The PDK used here is IHP SG13G2 with a modified .lib file: the timing, capacitance and power values were changed, while the .lef, .gds and wire RC files are unchanged. All results below are for the modified .lib, and differ from what the original PDK gives.

<file path="config.mk">
export PLATFORM = ihp-sg13g2
export DESIGN_NAME = gamesys_wall_scheduler
export DESIGN_NICKNAME = d
export VERILOG_FILES = /design/src/rtl/gamesys_wall_scheduler.sv
export SDC_FILE = /design/constraint.sdc
export NUM_CORES = 1
export LEC_CHECK = 0
export BUFFER_PORTS_ARGS = -buffer_cell sg13g2_buf_2
export CORE_AREA = 20 20 209 212
export DETAILED_ROUTE_END_ITERATION = 8
export DIE_AREA = 0 0 229 232
export LIB_FILES = /design/modified/sg13g2_stdcell_typ_1p20V_25C.lib
export PLACE_DENSITY = 0.54
export SLEW_MARGIN = 10
export SYNTH_ARGS = -nofsm -noshare
export SYNTH_HDL_FRONTEND = slang
export SYNTH_SLANG_ARGS = --single-unit
</file>
<file path="constraint.sdc">
create_clock -name base_clk -period 2.9 [get_ports base_clk]
set_input_delay 0.435 -clock base_clk [delete_from_list [all_inputs] [get_ports base_clk]]
set_output_delay 0.435 -clock base_clk [all_outputs]
set_load 0.01 [all_outputs]
</file>
<file path="src/rtl/gamesys_wall_scheduler.sv">
// Wall obstacle scheduler: walks the wall slots once per game tick, scrolling,
// respawning off-screen walls with an LFSR-chosen gap and flagging score crossings.
module gamesys_wall_scheduler #(
  parameter int unsigned NUM_WALLS    = 5,
  parameter int unsigned POS_W        = 12,
  parameter int          SCREEN_W     = 640,
  parameter int          WALL_SPACING = 160,
  parameter int          WALL_HALF_W  = 26,
  parameter int          GAP_HEIGHT   = 120,
  parameter int          GAP_Y_MIN    = 40,
  parameter int          GAP_Y_SPAN   = 200,
  parameter int          INIT_GAP_Y   = 140,
  parameter int          BIRD_X       = 160,
  parameter logic [15:0] LFSR_SEED    = 16'hACE1
) (
  input  logic                    base_clk,
  input  logic                    reset,
  input  logic                    game_tick,
  input  logic                    run,
  input  logic                    restart,
  input  logic [3:0]              scroll_speed,
  output logic signed [POS_W-1:0] pos_wall_x      [NUM_WALLS],
  output logic signed [POS_W-1:0] pos_wall_y      [NUM_WALLS],
  output logic signed [POS_W-1:0] pos_wall_height [NUM_WALLS],
  output logic                    busy,
  output logic                    frame_done,
  output logic                    score_pulse
);

  localparam int unsigned IDX_W = (NUM_WALLS > 1) ? $clog2(NUM_WALLS) : 1;
  localparam int unsigned EXT_W = POS_W + 2;
  localparam logic signed [EXT_W-1:0] OFF_LIM = EXT_W'(-WALL_HALF_W);
  localparam logic signed [EXT_W-1:0] BIRD_E  = EXT_W'(BIRD_X);
  localparam logic signed [EXT_W-1:0] WRAP_E  = EXT_W'(int'(NUM_WALLS) * WALL_SPACING);
  localparam logic [15:0] LFSR_TAPS = 16'hB400;

  typedef enum logic [1:0] {
    IDLE   = 2'd0,
    UPDATE = 2'd1,
    DONE   = 2'd2
  } state_t;

  state_t           state;
  logic [IDX_W-1:0] idx;
  logic [3:0]       spd;
  logic [15:0]      lfsr;

  logic signed [EXT_W-1:0] x_old_c, x_new_c, x_resp_c, spd_e_c;
  logic [15:0]             lfsr_next_c;
  logic [7:0]              gap_r_c;
  logic                    respawn_c, score_c;

  // Slot datapath for the slot currently addressed by idx
  always_comb begin
    x_old_c     = {{2{pos_wall_x[idx][POS_W-1]}}, pos_wall_x[idx]};
    spd_e_c     = {{(EXT_W-4){1'b0}}, spd};
    x_new_c     = x_old_c - spd_e_c;
    x_resp_c    = x_new_c + WRAP_E;
    respawn_c   = (x_new_c < OFF_LIM);
    lfsr_next_c = {1'b0, lfsr[15:1]} ^ (lfsr[0] ? LFSR_TAPS : 16'h0000);
    gap_r_c     = lfsr_next_c[7:0];
    if (gap_r_c > 8'(GAP_Y_SPAN)) begin
      gap_r_c = gap_r_c - 8'(GAP_Y_SPAN + 1);
    end
    score_c     = (x_old_c >= BIRD_E) && (x_new_c < BIRD_E);
  end

  always_ff @(posedge base_clk or negedge reset) begin
    if (!reset) begin
      state       <= IDLE;
      idx         <= '0;
      spd         <= '0;
      lfsr        <= LFSR_SEED;
      busy        <= 1'b0;
      frame_done  <= 1'b0;
      score_pulse <= 1'b0;
      for (int i = 0; i < int'(NUM_WALLS); i++) begin
        pos_wall_x[i]      <= POS_W'(SCREEN_W + i * WALL_SPACING);
        pos_wall_y[i]      <= POS_W'(INIT_GAP_Y);
        pos_wall_height[i] <= POS_W'(GAP_HEIGHT);
      end
    end else if (restart) begin
      // Restart reloads the layout but keeps the LFSR sequence running
      state       <= IDLE;
      idx         <= '0;
      busy        <= 1'b0;
      frame_done  <= 1'b0;
      score_pulse <= 1'b0;
      for (int i = 0; i < int'(NUM_WALLS); i++) begin
        pos_wall_x[i]      <= POS_W'(SCREEN_W + i * WALL_SPACING);
        pos_wall_y[i]      <= POS_W'(INIT_GAP_Y);
        pos_wall_height[i] <= POS_W'(GAP_HEIGHT);
      end
    end else begin
      frame_done  <= 1'b0;
      score_pulse <= 1'b0;
      case (state)
        IDLE: begin
          if (game_tick && run) begin
            state <= UPDATE;
            idx   <= '0;
            spd   <= scroll_speed;
            busy  <= 1'b1;
          end
        end
        UPDATE: begin
          if (respawn_c) begin
            pos_wall_x[idx] <= POS_W'(x_resp_c);
            pos_wall_y[idx] <= POS_W'(GAP_Y_MIN) + POS_W'(gap_r_c);
            lfsr            <= lfsr_next_c;
          end else begin
            pos_wall_x[idx] <= POS_W'(x_new_c);
          end
          score_pulse <= score_c;
          if (idx == IDX_W'(NUM_WALLS - 1)) begin
            state      <= DONE;
            frame_done <= 1'b1;
          end else begin
            idx <= idx + IDX_W'(1);
          end
        end
        DONE: begin
          state <= IDLE;
          busy  <= 1'b0;
        end
        default: begin
          state <= IDLE;
          busy  <= 1'b0;
        end
      endcase
    end
  end

endmodule

</file>
<file path="ihp-sg13g2_excerpts/config.mk">
# From ihp-sg13g2/config.mk (excerpt)
# A value set with ?= is a default, which the design's own settings replace.
export DONT_USE_CELLS += \
sg13g2_lgcp_1 \
sg13g2_sighold \
sg13g2_slgcp_1 \
sg13g2_dfrbp_2
export IO_PLACER_V ?= Metal2
export IO_PLACER_H ?= Metal3
export MIN_ROUTING_LAYER    ?= Metal2
export MAX_ROUTING_LAYER    ?= Metal5
</file>
<file path="ihp-sg13g2_excerpts/tech.lef">
# From ihp-sg13g2/lef/sg13g2_tech.lef (excerpt)
LAYER Metal2
  TYPE ROUTING ;
  DIRECTION VERTICAL ;
  PITCH 0.48 ;
  WIDTH 0.20 ;
END Metal2
LAYER Metal3
  TYPE ROUTING ;
  DIRECTION HORIZONTAL ;
  PITCH 0.42 ;
  WIDTH 0.20 ;
END Metal3
LAYER Metal4
  TYPE ROUTING ;
  DIRECTION VERTICAL ;
  PITCH 0.48 ;
  WIDTH 0.20 ;
END Metal4
LAYER Metal5
  TYPE ROUTING ;
  DIRECTION HORIZONTAL ;
  PITCH 0.42 ;
  WIDTH 0.20 ;
END Metal5
# From ihp-sg13g2/lef/sg13g2_stdcell.lef (excerpt)
SITE CoreSite
  CLASS CORE ;
  SIZE 0.48 BY 3.78 ;
END CoreSite
</file>
<file path="ihp-sg13g2_excerpts/setRC.tcl">
# From ihp-sg13g2/setRC.tcl (excerpt)
# Resistance in kohm and capacitance in pF, per um of wire. Final timing uses extracted values instead.
set_layer_rc -layer Metal2 -resistance 2.53519E-03 -capacitance 1.69121E-04
set_layer_rc -layer Metal3 -resistance 1.54329E-03 -capacitance 1.82832E-04
set_layer_rc -layer Metal4 -resistance 6.31424E-04 -capacitance 1.66454E-04
set_layer_rc -layer Metal5 -resistance 6.84051E-04 -capacitance 8.57431E-05
set_wire_rc -signal -resistance 2.07259E-03 -capacitance 1.73072E-04
set_wire_rc -clock -resistance 2.48603E-03 -capacitance 1.44812E-04
</file>
<file path="ihp-sg13g2_excerpts/modified/cells.lib">
/* modified .lib: these are not the original PDK's values */
/* Excerpt of the modified library that the flow read. Cells: for some kinds of gate, the type with
   the most instances after synthesis. It also covers part of the worst setup path after layout.
   Some of that path's arcs have their delay table, with only the index points near the path's slews
   and loads. Where several tables fit an arc's edges, the slowest sets its delay; tables that set
   no delay on this path are left out. The other tables are samples, cut to their first index
   points. Everything else is left out. */
/* /design/modified/sg13g2_stdcell_typ_1p20V_25C.lib (modified) */
library (sg13g2_stdcell_typ_1p20V_25C) {
  delay_model : table_lookup;
  capacitive_load_unit (1,pf);
  leakage_power_unit : "1pW";
  time_unit : "1ns";
  voltage_unit : "1V";
  nom_voltage : 1.2;
  power_lut_template (POWER_7x7ds1) {
    variable_1 : input_transition_time;
    variable_2 : total_output_net_capacitance;
  }
  lu_table_template (TIMING_DELAY_7x7ds1) {
    variable_1 : input_net_transition;
    variable_2 : total_output_net_capacitance;
  }
  power_lut_template (passive_POWER_7x1ds1) {
    variable_1 : input_transition_time;
  }
  cell (sg13g2_a21o_1) {
    area : 12.7008;
    pin (X) {
      direction : "output";
      function : "((A1*A2)+B1)";
      timing () {
        related_pin : "A1";
        timing_sense : positive_unate;
        timing_type : combinational;
        when : "!B1";
        cell_rise (TIMING_DELAY_7x7ds1) {
          index_1 ("0.0966, 0.174, 0.3294, 0.6408");
          index_2 ("0.001, 0.0234, 0.039");
          values ( \
            "0.110811, 0.178086, 0.219878", \
            "0.134964, 0.203306, 0.24513", \
            "0.170539, 0.240181, 0.282193", \
            "0.220751, 0.295287, 0.336898" \
          );
        }
      }
    }
    pin (A1) {
      direction : "input";
      capacitance : 0.0033698;
    }
    pin (A2) {
      direction : "input";
      capacitance : 0.0034811;
    }
    pin (B1) {
      direction : "input";
      capacitance : 0.00326322;
    }
  }
  cell (sg13g2_a21oi_1) {
    area : 9.072;
    cell_leakage_power : 103.029;
    pin (Y) {
      direction : "output";
      function : "!((A1*A2)+B1)";
    }
    pin (A1) {
      direction : "input";
      capacitance : 0.00373726;
    }
    pin (A2) {
      direction : "input";
      capacitance : 0.00378137;
    }
    pin (B1) {
      direction : "input";
      capacitance : 0.00356908;
    }
  }
  cell (sg13g2_and2_1) {
    area : 9.072;
    cell_leakage_power : 78.4377;
    pin (X) {
      direction : "output";
      function : "(A*B)";
      timing () {
        related_pin : "A";
        timing_sense : positive_unate;
        timing_type : combinational;
        cell_rise (TIMING_DELAY_7x7ds1) {
          index_1 ("0.0186, 0.0966, 0.174");
          index_2 ("0.001, 0.0234");
          values ( \
            "0.0662975, 0.135082", \
            "0.0984872, 0.168245", \
            "0.119611, 0.190195" \
          );
        }
      }
    }
    pin (A) {
      direction : "input";
      capacitance : 0.00305107;
    }
    pin (B) {
      direction : "input";
      capacitance : 0.00304334;
    }
  }
  cell (sg13g2_buf_1) {
    area : 7.2576;
    cell_leakage_power : 80.5314;
    pin (X) {
      direction : "output";
      function : "A";
      timing () {
        related_pin : "A";
        timing_sense : positive_unate;
        timing_type : combinational;
        cell_fall (TIMING_DELAY_7x7ds1) {
          index_1 ("0.3294, 0.6408, 1.263");
          index_2 ("0.001, 0.0234, 0.039");
          values ( \
            "0.111489, 0.163455, 0.192824", \
            "0.141683, 0.199308, 0.228707", \
            "0.178336, 0.246042, 0.276509" \
          );
        }
      }
    }
    pin (A) {
      direction : "input";
      capacitance : 0.00255763;
    }
  }
  cell (sg13g2_dfrbpq_1) {
    area : 48.9888;
    cell_leakage_power : 556.462;
    pin (Q) {
      direction : "output";
      function : "IQ";
      timing () {
        related_pin : "CLK";
        timing_sense : non_unate;
        timing_type : rising_edge;
        cell_rise (TIMING_DELAY_7x7ds1) {
          index_1 ("0.0186, 0.0966, 0.174");
          index_2 ("0.001, 0.0234");
          values ( \
            "0.114108, 0.161736", \
            "0.141535, 0.189582", \
            "0.160273, 0.208232" \
          );
        }
      }
    }
    pin (CLK) {
      direction : "input";
      capacitance : 0.00312974;
      internal_power () {
        rise_power (passive_POWER_7x1ds1) {
          index_1 ("0.0186, 0.0966");
          values ( \
            "0.00740136, 0.00714254" \
          );
        }
      }
    }
    pin (D) {
      direction : "input";
      capacitance : 0.00160417;
    }
    pin (RESET_B) {
      direction : "input";
      capacitance : 0.00574793;
    }
    ff (IQ,IQN) {
      clear : "RESET_B'";
      clocked_on : "CLK";
      next_state : "D";
    }
  }
  cell (sg13g2_inv_1) {
    area : 5.4432;
    cell_leakage_power : 51.0326;
    pin (Y) {
      direction : "output";
      function : "!(A)";
      timing () {
        related_pin : "A";
        timing_sense : negative_unate;
        timing_type : combinational;
        cell_rise (TIMING_DELAY_7x7ds1) {
          index_1 ("0.0186, 0.0966, 0.174");
          index_2 ("0.001, 0.0234, 0.039");
          values ( \
            "0.0150122, 0.0619747, 0.09354", \
            "0.0290784, 0.0929867, 0.12581", \
            "0.0361053, 0.117552, 0.154203" \
          );
        }
      }
    }
    pin (A) {
      direction : "input";
      capacitance : 0.00335492;
    }
  }
  cell (sg13g2_mux2_1) {
    area : 18.144;
    cell_leakage_power : 192.144;
    pin (X) {
      direction : "output";
      function : "(!S*A0)+(S*A1)";
      timing () {
        related_pin : "S";
        timing_sense : negative_unate;
        timing_type : combinational;
        when : "(A0 * !A1)";
        cell_rise (TIMING_DELAY_7x7ds1) {
          index_1 ("0.0186, 0.0966");
          index_2 ("0.001, 0.0234");
          values ( \
            "0.113251, 0.181108", \
            "0.145886, 0.213845" \
          );
        }
      }
    }
    pin (A0) {
      direction : "input";
      capacitance : 0.00269713;
    }
    pin (A1) {
      direction : "input";
      capacitance : 0.00279807;
    }
    pin (S) {
      direction : "input";
      capacitance : 0.0048988;
    }
  }
  cell (sg13g2_nand2_1) {
    area : 7.2576;
    cell_leakage_power : 92.62;
    pin (Y) {
      direction : "output";
      function : "!(A*B)";
      internal_power () {
        related_pin : "B";
        rise_power (POWER_7x7ds1) {
          index_1 ("0.0186, 0.0966, 0.174");
          index_2 ("0.001, 0.0234, 0.039");
          values ( \
            "0.00132352, 0.00142363, 0.00140688", \
            "0.00122002, 0.00133127, 0.00133479", \
            "0.00129895, 0.00128942, 0.0013146" \
          );
        }
      }
    }
    pin (A) {
      direction : "input";
      capacitance : 0.00282821;
    }
    pin (B) {
      direction : "input";
      capacitance : 0.00291856;
    }
  }
  cell (sg13g2_nand4_1) {
    area : 10.8864;
    pin (Y) {
      direction : "output";
      function : "!(A*B*C*D)";
      timing () {
        related_pin : "B";
        timing_sense : negative_unate;
        timing_type : combinational;
        cell_fall (TIMING_DELAY_7x7ds1) {
          index_1 ("0.174, 0.3294");
          index_2 ("0.001, 0.0234");
          values ( \
            "0.116691, 0.314711", \
            "0.14359, 0.370496" \
          );
        }
      }
    }
    pin (A) {
      direction : "input";
      capacitance : 0.00281361;
    }
    pin (B) {
      direction : "input";
      capacitance : 0.00295013;
    }
    pin (C) {
      direction : "input";
      capacitance : 0.00296849;
    }
    pin (D) {
      direction : "input";
      capacitance : 0.00293935;
    }
  }
  cell (sg13g2_nor2_1) {
    area : 7.2576;
    cell_leakage_power : 77.1189;
    pin (Y) {
      direction : "output";
      function : "!(A+B)";
      timing () {
        related_pin : "B";
        timing_sense : negative_unate;
        timing_type : combinational;
        cell_fall (TIMING_DELAY_7x7ds1) {
          index_1 ("0.0966, 0.174");
          index_2 ("0.001, 0.0234");
          values ( \
            "0.0397408, 0.110199", \
            "0.0501801, 0.141824" \
          );
        }
      }
    }
    pin (A) {
      direction : "input";
      capacitance : 0.00352719;
    }
    pin (B) {
      direction : "input";
      capacitance : 0.00338611;
    }
  }
  cell (sg13g2_o21ai_1) {
    area : 9.072;
    cell_leakage_power : 70.9184;
    pin (Y) {
      direction : "output";
      function : "!((A1+A2)*B1)";
      timing () {
        related_pin : "B1";
        timing_sense : negative_unate;
        timing_type : combinational;
        when : "(!A1 * A2)";
        cell_rise (TIMING_DELAY_7x7ds1) {
          index_1 ("0.174, 0.3294");
          index_2 ("0.001, 0.0234, 0.039");
          values ( \
            "0.0525103, 0.154098, 0.202651", \
            "0.067416, 0.202924, 0.262023" \
          );
        }
      }
      internal_power () {
        related_pin : "B1";
        rise_power (POWER_7x7ds1) {
          index_1 ("0.0186, 0.0966");
          index_2 ("0.001, 0.0234");
          values ( \
            "0.001519, 0.00197964", \
            "0.00138144, 0.00176794" \
          );
        }
      }
    }
    pin (A1) {
      direction : "input";
      capacitance : 0.00488875;
    }
    pin (A2) {
      direction : "input";
      capacitance : 0.00484387;
    }
    pin (B1) {
      direction : "input";
      capacitance : 0.00465396;
    }
  }
  cell (sg13g2_or2_1) {
    area : 9.072;
    cell_leakage_power : 89.6181;
    pin (X) {
      direction : "output";
      function : "(A+B)";
      timing () {
        related_pin : "A";
        timing_sense : positive_unate;
        timing_type : combinational;
        cell_rise (TIMING_DELAY_7x7ds1) {
          index_1 ("0.0186, 0.0966");
          index_2 ("0.001, 0.0234");
          values ( \
            "0.0400204, 0.0868621", \
            "0.0664066, 0.11362" \
          );
        }
      }
    }
    pin (A) {
      direction : "input";
      capacitance : 0.00365375;
    }
    pin (B) {
      direction : "input";
      capacitance : 0.00339974;
    }
  }
  cell (sg13g2_tiehi) {
    area : 7.2576;
    cell_leakage_power : 60.9694;
    pin (L_HI) {
      direction : "output";
      function : "1";
    }
  }
  cell (sg13g2_xnor2_1) {
    area : 14.5152;
    cell_leakage_power : 173.343;
    pin (Y) {
      direction : "output";
      function : "!(A^B)";
      timing () {
        related_pin : "B";
        timing_sense : non_unate;
        timing_type : combinational;
        cell_rise (TIMING_DELAY_7x7ds1) {
          index_1 ("0.0186, 0.0966, 0.174");
          index_2 ("0.0234, 0.039, 0.0648");
          values ( \
            "0.163991, 0.245912, 0.38116", \
            "0.196763, 0.278948, 0.414303", \
            "0.227952, 0.311019, 0.446388" \
          );
        }
      }
    }
    pin (A) {
      direction : "input";
      capacitance : 0.00567801;
    }
    pin (B) {
      direction : "input";
      capacitance : 0.00513919;
    }
  }
}
</file>
# results with the modified .lib
# Word level (Yosys, flattened, before mapping)
# Index checks and enable logic that the tools add are counted.
[word_totals]
regBits = 148
in_bits = 9
out_inout_bits = 183
elab_cells = 82
[classes]
n_addsub = 5
n_lt_le_gt_ge = 6
n_eq_ne = 6
n_mux = 32
bitwise_logic = 3
n_reduce_logical = 13
[op_table]
columns = ["op", "count"]
rows = [
  ["60-bit 2-to-1 mux", 6],
  ["60-bit bitwise mux", 3],
  ["12-bit binary-select mux with 3-bit select", 1],
  ["12-bit demux with 3-bit select", 1],
  ["12-bit 2-to-1 mux", 3],
  ["16-bit 2-to-1 mux", 1],
  ["15-bit by 16-bit bitwise XOR with 16-bit output", 1],
  ["13-bit by 6-bit < comparator with 1-bit output (second input constant)", 1],
  ["13-bit by 9-bit < comparator with 1-bit output (second input constant)", 1],
  ["12-bit by 5-bit subtractor with 13-bit output", 1],
  ["12-bit by 11-bit adder with 12-bit output (second input constant)", 1],
  ["12-bit by 9-bit greater-or-equal comparator with 1-bit output (second input constant)", 1],
  ["6-bit by 8-bit adder with 9-bit output (first input constant)", 1],
  ["3-bit 2-to-1 mux", 3],
  ["3-bit inequality test (second input constant)", 3],
  ["3-bit AND reduction", 3],
  ["8-bit greater-than comparator (second input constant)", 1],
  ["8-bit 2-to-1 mux", 1],
  ["8-bit subtractor (second input constant)", 1],
  ["1-bit 2-to-1 mux", 7],
  ["2-bit 2-to-1 mux", 3],
  ["3-bit one-hot mux with 2 select lines", 1],
  ["2-bit AND reduction", 3],
  ["4-bit greater-or-equal comparator (second input constant)", 1],
  ["13 further kinds", 16],
]

# Logic depth before layout (Yosys ltp)
[depth]
ltp_word = 10
depth_mapped = 17
ltp_nobuf = 11

# Worst setup path before layout
# OpenSTA, ideal clock, no wires.
[synth_timing]
path_kind = "register to register"
start = "reg idx[1]"
end = "reg pos_wall_x[31] (netlist bit)"
setup_time_ns = 0.086
t_arrival_ns = 1.914
required_ns = 2.814
slack_ns = 0.900
path_stages_with_launch = 15
path_buffers = 3
synth_period_minus_slack_ns = 2.000
path_cell_list = "dfrbpq_1 buf_16 buf_16 nand3b_1 o21ai_1 a221oi_1 xnor2_1 and2_1 a221oi_1 nand4_1 nand3_1 buf_4 mux2_1 xnor2_1 a21o_1"
[synth_between]
elab_chain_len = 10
word_cells_on_any_way = 17
cone_classes = "add/sub (2); order compare (3); mux (10); bitwise (1); reduce/logical (1)"
[synth_lines]
columns = ["element", "line_no", "text"]
rows = [
  ["start: declaration", "44", "logic [IDX_W-1:0] idx;"],
  ["start signal: assignment", "119", "idx <= idx + IDX_W'(1);"],
  ["3-bit NOT with 4-bit output (not written as such) (*)", "55, 108, 112", ""],
  ["12-bit binary-select mux with 3-bit select", "55", "x_old_c = {{2{pos_wall_x[idx][POS_W-1]}}, pos_wall_x[idx]};"],
  ["12-bit 2-to-1 mux (not written as such) (2 in series)", "55", ""],
  ["12-bit by 5-bit subtractor with 13-bit output", "57", "x_new_c = x_old_c - spd_e_c;"],
  ["12-bit by 11-bit adder with 12-bit output", "58", "x_resp_c = x_new_c + WRAP_E;"],
  ["60-bit bitwise mux", "108", "pos_wall_x[idx] <= POS_W'(x_resp_c);"],
  ["60-bit 2-to-1 mux (*)", "107", "if (respawn_c) begin"],
  ["60-bit 2-to-1 mux (*)", "97", "case (state)"],
  ["60-bit 2-to-1 mux (*)", "82", "end else if (restart) begin"],
  ["end signal: indexed assignment", "90", "pos_wall_x[i] <= POS_W'(SCREEN_W + i * WALL_SPACING);"],
  ["end signal: indexed assignment", "108", ""],
  ["end signal: indexed assignment", "112", "pos_wall_x[idx] <= POS_W'(x_new_c);"],
  ["end: declaration", "22", "output logic signed [POS_W-1:0] pos_wall_x [NUM_WALLS],"],
]
# Every way passes the cells marked *; elsewhere a longest branch is shown, timed or not. The select of a mux whose other input is x is not followed.
# A chain may end at the register's enable or synchronous reset.

# Worst setup path after layout
[layout_timing]
start = "reg idx[2]"
end = "reg pos_wall_x[31] (netlist bit)"
# The elaborated chain is that of the path after synthesis.

# Cells and area after synthesis, for the excerpt's cell types
[synth_cell_usage]
columns = ["lib_cell", "count", "area_um2"]
rows = [
  ["dfrbpq_1", 128, 6270.6],
  ["nand2_1", 120, 870.9],
  ["o21ai_1", 109, 988.8],
  ["buf_1", 102, 740.3],
  ["inv_1", 66, 359.3],
  ["mux2_1", 30, 544.3],
  ["nor2_1", 29, 210.5],
  ["a21oi_1", 26, 235.9],
  ["and2_1", 19, 172.4],
  ["xnor2_1", 18, 261.3],
  ["a21o_1", 12, 152.4],
  ["nand4_1", 4, 43.5],
  ["or2_1", 4, 36.3],
  ["tiehi", 1, 7.3],
  ["types not in the excerpt (27)", 143, 1757.4],
  ["total", 811, 12651.0],
]

# Slew, load and delay along the final worst setup path
# Extracted parasitics: loads include the wires, and delays are computed at the effective capacitance, not at the whole load.
[layout_path_start]
path_kind = "register to register"
launch_clk_at_ns = 0.3149
[layout_path_arcs]
columns = ["lib_cell", "arc", "edge_in_out", "input_wire_delay_ns", "input_slew_ns", "load_cap_pF", "cell_delay_ns"]
rows = [
  ["dfrbpq_1", "CLK to Q", "rise to rise", 0.0000, 0.0216, 0.0171, 0.1494],
  ["buf_1", "A to X", "rise to rise", 0.0001, 0.0565, 0.0349, 0.1374],
  ["buf_1", "A to X", "rise to rise", 0.0004, 0.1240, 0.0343, 0.1572],
  ["nor2_1", "B to Y", "rise to fall", 0.0003, 0.1223, 0.0164, 0.0964],
  ["a22oi_1", "B2 to Y", "fall to rise", 0.0001, 0.0727, 0.0226, 0.1904],
  ["nand4_1", "B to Y", "rise to fall", 0.0005, 0.2080, 0.0157, 0.2567],
  ["o21ai_1", "B1 to Y", "fall to rise", 0.0001, 0.2175, 0.0278, 0.1820],
  ["a22oi_1", "B2 to Y", "rise to fall", 0.0002, 0.2519, 0.0140, 0.1628],
  ["a21o_2", "A2 to X", "fall to fall", 0.0001, 0.1356, 0.0229, 0.1968],
  ["a21oi_2", "A1 to Y", "fall to rise", 0.0002, 0.0569, 0.0126, 0.0856],
  ["nand3_1", "C to Y", "rise to fall", 0.0001, 0.0780, 0.0413, 0.3260],
  ["buf_1", "A to X", "fall to fall", 0.0002, 0.3554, 0.0266, 0.1722],
  ["mux2_1", "S to X", "fall to rise", 0.0006, 0.0774, 0.0079, 0.1588],
  ["xnor2_1", "B to Y", "rise to rise", 0.0001, 0.0499, 0.0321, 0.2227],
  ["a21o_1", "A1 to X", "rise to rise", 0.0006, 0.2690, 0.0025, 0.1614],
]
[layout_capture]
t_arrival_ns = 2.9746
required_ns = 3.1293
slack_ns = 0.1547

# results with the modified .lib
==> qor.yml <==
timing:
  fin_setup_tns_ns: 0
  finClkSkew_ns: 0.00750
  hold_violations: 0
  rsz0062_at_grt: "no"
  fmax_mhz: 364
  slew_headroom_pct: 77.2
  min_period_ns: 2.75
  maxSlewViolCount: 0
  drv_fanout: 1
  hold-worst-slack_ns: 0.202
  worst_slew_pin_slew_ns: 0.573
  finalSetupViolCount: 0
  post-route-period-util_pct: 94.7
yosys:
  ys_seq_area_share_pct: 49.6
  syn-cell-area_sq_um: 12700
  ys.flop_type: "dfrbpq_1"
  ys_warn_count: 1
  synth_area_per_cell_sq_um: 15.6
  ys_ff_latch: 128
  synth_cell_types: 41
  syn_inst: 811
grt:
  grt_max_degree: 17
  antenna_found_initial: 0
  gr-usage-metal4_pct: 0.293
  globalRouteTotalUtil_pct: 7.95
  use_metal2_pct: 18.0
  grt_pass1_vias: 6166
  grt_pass1_wl_um: 47000
  grtUsagemetal3_pct: 13.9
  grt_overflow: 0
  grt-busiest-layer: "Metal2"
floorplanning:
  dieArea_sq_um: 53100
  start_util_pct: 35.5
  rows: 50
  fp.dieH_um: 232
  die_w_um: 229
  coreArea_sq_um: 35700
  ios: 192
  taps: 0
critical_path:
  slowest_stage: "nand3_1"
  path_cells: "buf_1 -> buf_1 -> nor2_1 -> a22oi_1 -> nand4_1 -> o21ai_1 -> a22oi_1 -> a21o_2 -> a21oi_2 -> nand3_1 -> buf_1 -> mux2_1 -> xnor2_1 -> a21o_1"
  cp-end-kind: "flop"
  rrSetupSlack_ns: 0.15
  crit_path_frequent_cell: "buf_1"
  critPathKind: "flop to flop"
  arrival_ns: 2.97
  cp-start-kind: "flop"
  max_stage_delay_ns: 0.33
  crit_family: "compound AO/OA/AOI/OAI gates"
  cp_num_buf_inv: 3
  worstPathMaxFanout: 7
  cp_data_required_time_ns: 3.13
status:
  violations: "fanout limit"
  status: "complete, but fails checks"
clock_network:
  clkLatencyLatePin_ns: 0.32
  path_clk_slew_ns: 0.02
  cts_buffer_depth: 3
  cts-resized-gates: 0
  cts_tree: "built"
  cts_buffers: 49
  clock_sinks: 128
  clockRootBuffer: "buf_8"
  cts_hold_buf: 0
  cts_setup_buffers: 0
  cts-htree-levels: 5
routing:
  first_pass_iters: 4
  wl_per_cell_um: 32.2
  first_iter_violations: 319
  routed_wl_um: 32000
  post-route-drc-count: 0
  drtAntennaViolNets: 0
  dr_total_vias: 5927
  via_per_inst: 5.96
place:
  io_buffers: 111
  place.gp.congestion: 0.561
  place_hpwl_um: 25200
pwr:
  power.leakage_nw: 1400
  cellPowerDensity_nw_per_um2: 259
  vdd_drop_max_uv: 9260
layout:
  drive_gt1_share_pct: 18.4
  syn2layout_area_growth_pct: 19.6
  nets: 1006
  insertedDiodeCount: 0
job:
  maxCapViolations: 0
worst_hold_path:
  hp-class: "flop to flop"
-- power breakdown --
part | switching, mW | internal (mW)
clock network | 0.728 | 1.04
registers | 0.0289 | 1.64
logic | 0.367 | 0.109
total | 1.12 | 2.80
-- per-layer routing --
metal | part of all wire, % | up-vias | routed length [um]
Metal1 | - | 3002 | -
Metal2 | 48 | 2775 | 15400
Metal3 | 48 | 144 | 15500
Metal4 | 3.5 | 6 | 1130
Metal5 | 0.18 | - | 59
-- Yosys cell counts, drive strengths merged (5+ instances only) --
library cell | count | area [sq um]
dfrbpq | 128 | 6270
buf | 124 | 1120
nand2 | 120 | 871
o21ai | 109 | 989
inv | 68 | 374
mux2 | 34 | 624
nor2 | 32 | 243
a21oi | 27 | 250
a22oi | 21 | 228
and2 | 19 | 172
nor2b | 19 | 187
xnor2 | 18 | 261
nand3 | 15 | 136
a21o | 13 | 167
nor3 | 11 | 99.8
nand2b | 10 | 96.2
and3 | 8 | 102
nand3b | 6 | 76.2
a221oi | 5 | 72.6
or3 | 5 | 67.1
-- flip-flops by register name, summed over array words and instances, names as in the netlist --
name,count
busy,1
frame_done,1
idx,3
lfsr,16
pos_wall_x,60
pos_wall_y,40
score_pulse,1
spd,4
state,2
-- cell families after synthesis --
group                     count (synthesis)  share of synthesized area, %
and+or+nand+nor                         257                          17.3
other                                     2                         0.115
xor gates and xnor gates                 22                          2.52
muxes                                    35                          5.23
AOI/OAI and AO/OA                       175                          13.5
buffers and inverters                   192                          11.8
DFF                                     128                          49.6
-- worst reg2reg max path, stage by stage, from the launching register on --
cell,delay [ns]
dfrbpq_1,0.15
buf_1,0.14
buf_1,0.16
nor2_1,0.10
a22oi_1,0.19
nand4_1,0.26
o21ai_1,0.18
a22oi_1,0.16
a21o_2,0.20
a21oi_2,0.09
nand3_1,0.33
buf_1,0.17
mux2_1,0.16
xnor2_1,0.22
a21o_1,0.16
-- area by class of cell --
type,count,area [sq um]
Multi-Input combinational cell,489,4880
Inverter,68,374
Sequential cell,128,6270
Fill cell,2193,20500
Clock buffer,49,1500
Timing Repair Buffer,181,1520
Tie cell,80,581
-- worst paths after layout --
| kind | from | cells past startpoint | to |
|---|---|---|---|
| worst max-delay path | idx[2] | 14 | pos_wall_x[31] |
| min in group asynchronous | reset | 1 | pos_wall_y[31] |
| worst min-delay path | lfsr[12] | 1 | lfsr[11] |
| worst max register to register | idx[2] | 14 | pos_wall_x[31] |
| worst min register to register | lfsr[12] | 1 | lfsr[11] |
| max in group asynchronous | reset | 4 | pos_wall_x[6] |
-- through the flow --
step	power (mW)	util (%)	cells	worst slack, ns	instance area [sq um]
2_1_floorplan	2.01	-	889	0.900	13200
3_3_place_gp	2.15	38.2	944	0.268	13600
3_5_place_dp	2.15	38.2	944	0.179	13600
4_1_cts	3.93	42.4	993	0.153	15100
5_1_grt	4.09	42.4	995	0.0424	15100
6_report	3.92	42.4	995	0.155	15100
-- layout by cell type, fill, tap and decap left out, types with 3 or more instances in the layout --
cell type	count
and3_1	8
a22oi_1	21
o21ai_1	109
nand4_1	4
nor2b_2	4
xor2_1	4
buf_8	33
mux2_1	30
nand2_1	120
or2_1	4
nor2_2	3
buf_1	66
nor2_1	29
buf_2	115
mux2_2	4
xnor2_1	18
nand3_1	15
nand2b_1	9
nor2b_1	15
nand3b_1	6
a21oi_1	26
a221oi_1	5
tiehi	20
tielo	60
buf_16	16
a21o_1	12
inv_1	66
dfrbpq_1	128
and2_1	19
or3_1	3
nor3_1	11
Note: power is estimated with default switching activity, not from simulation.
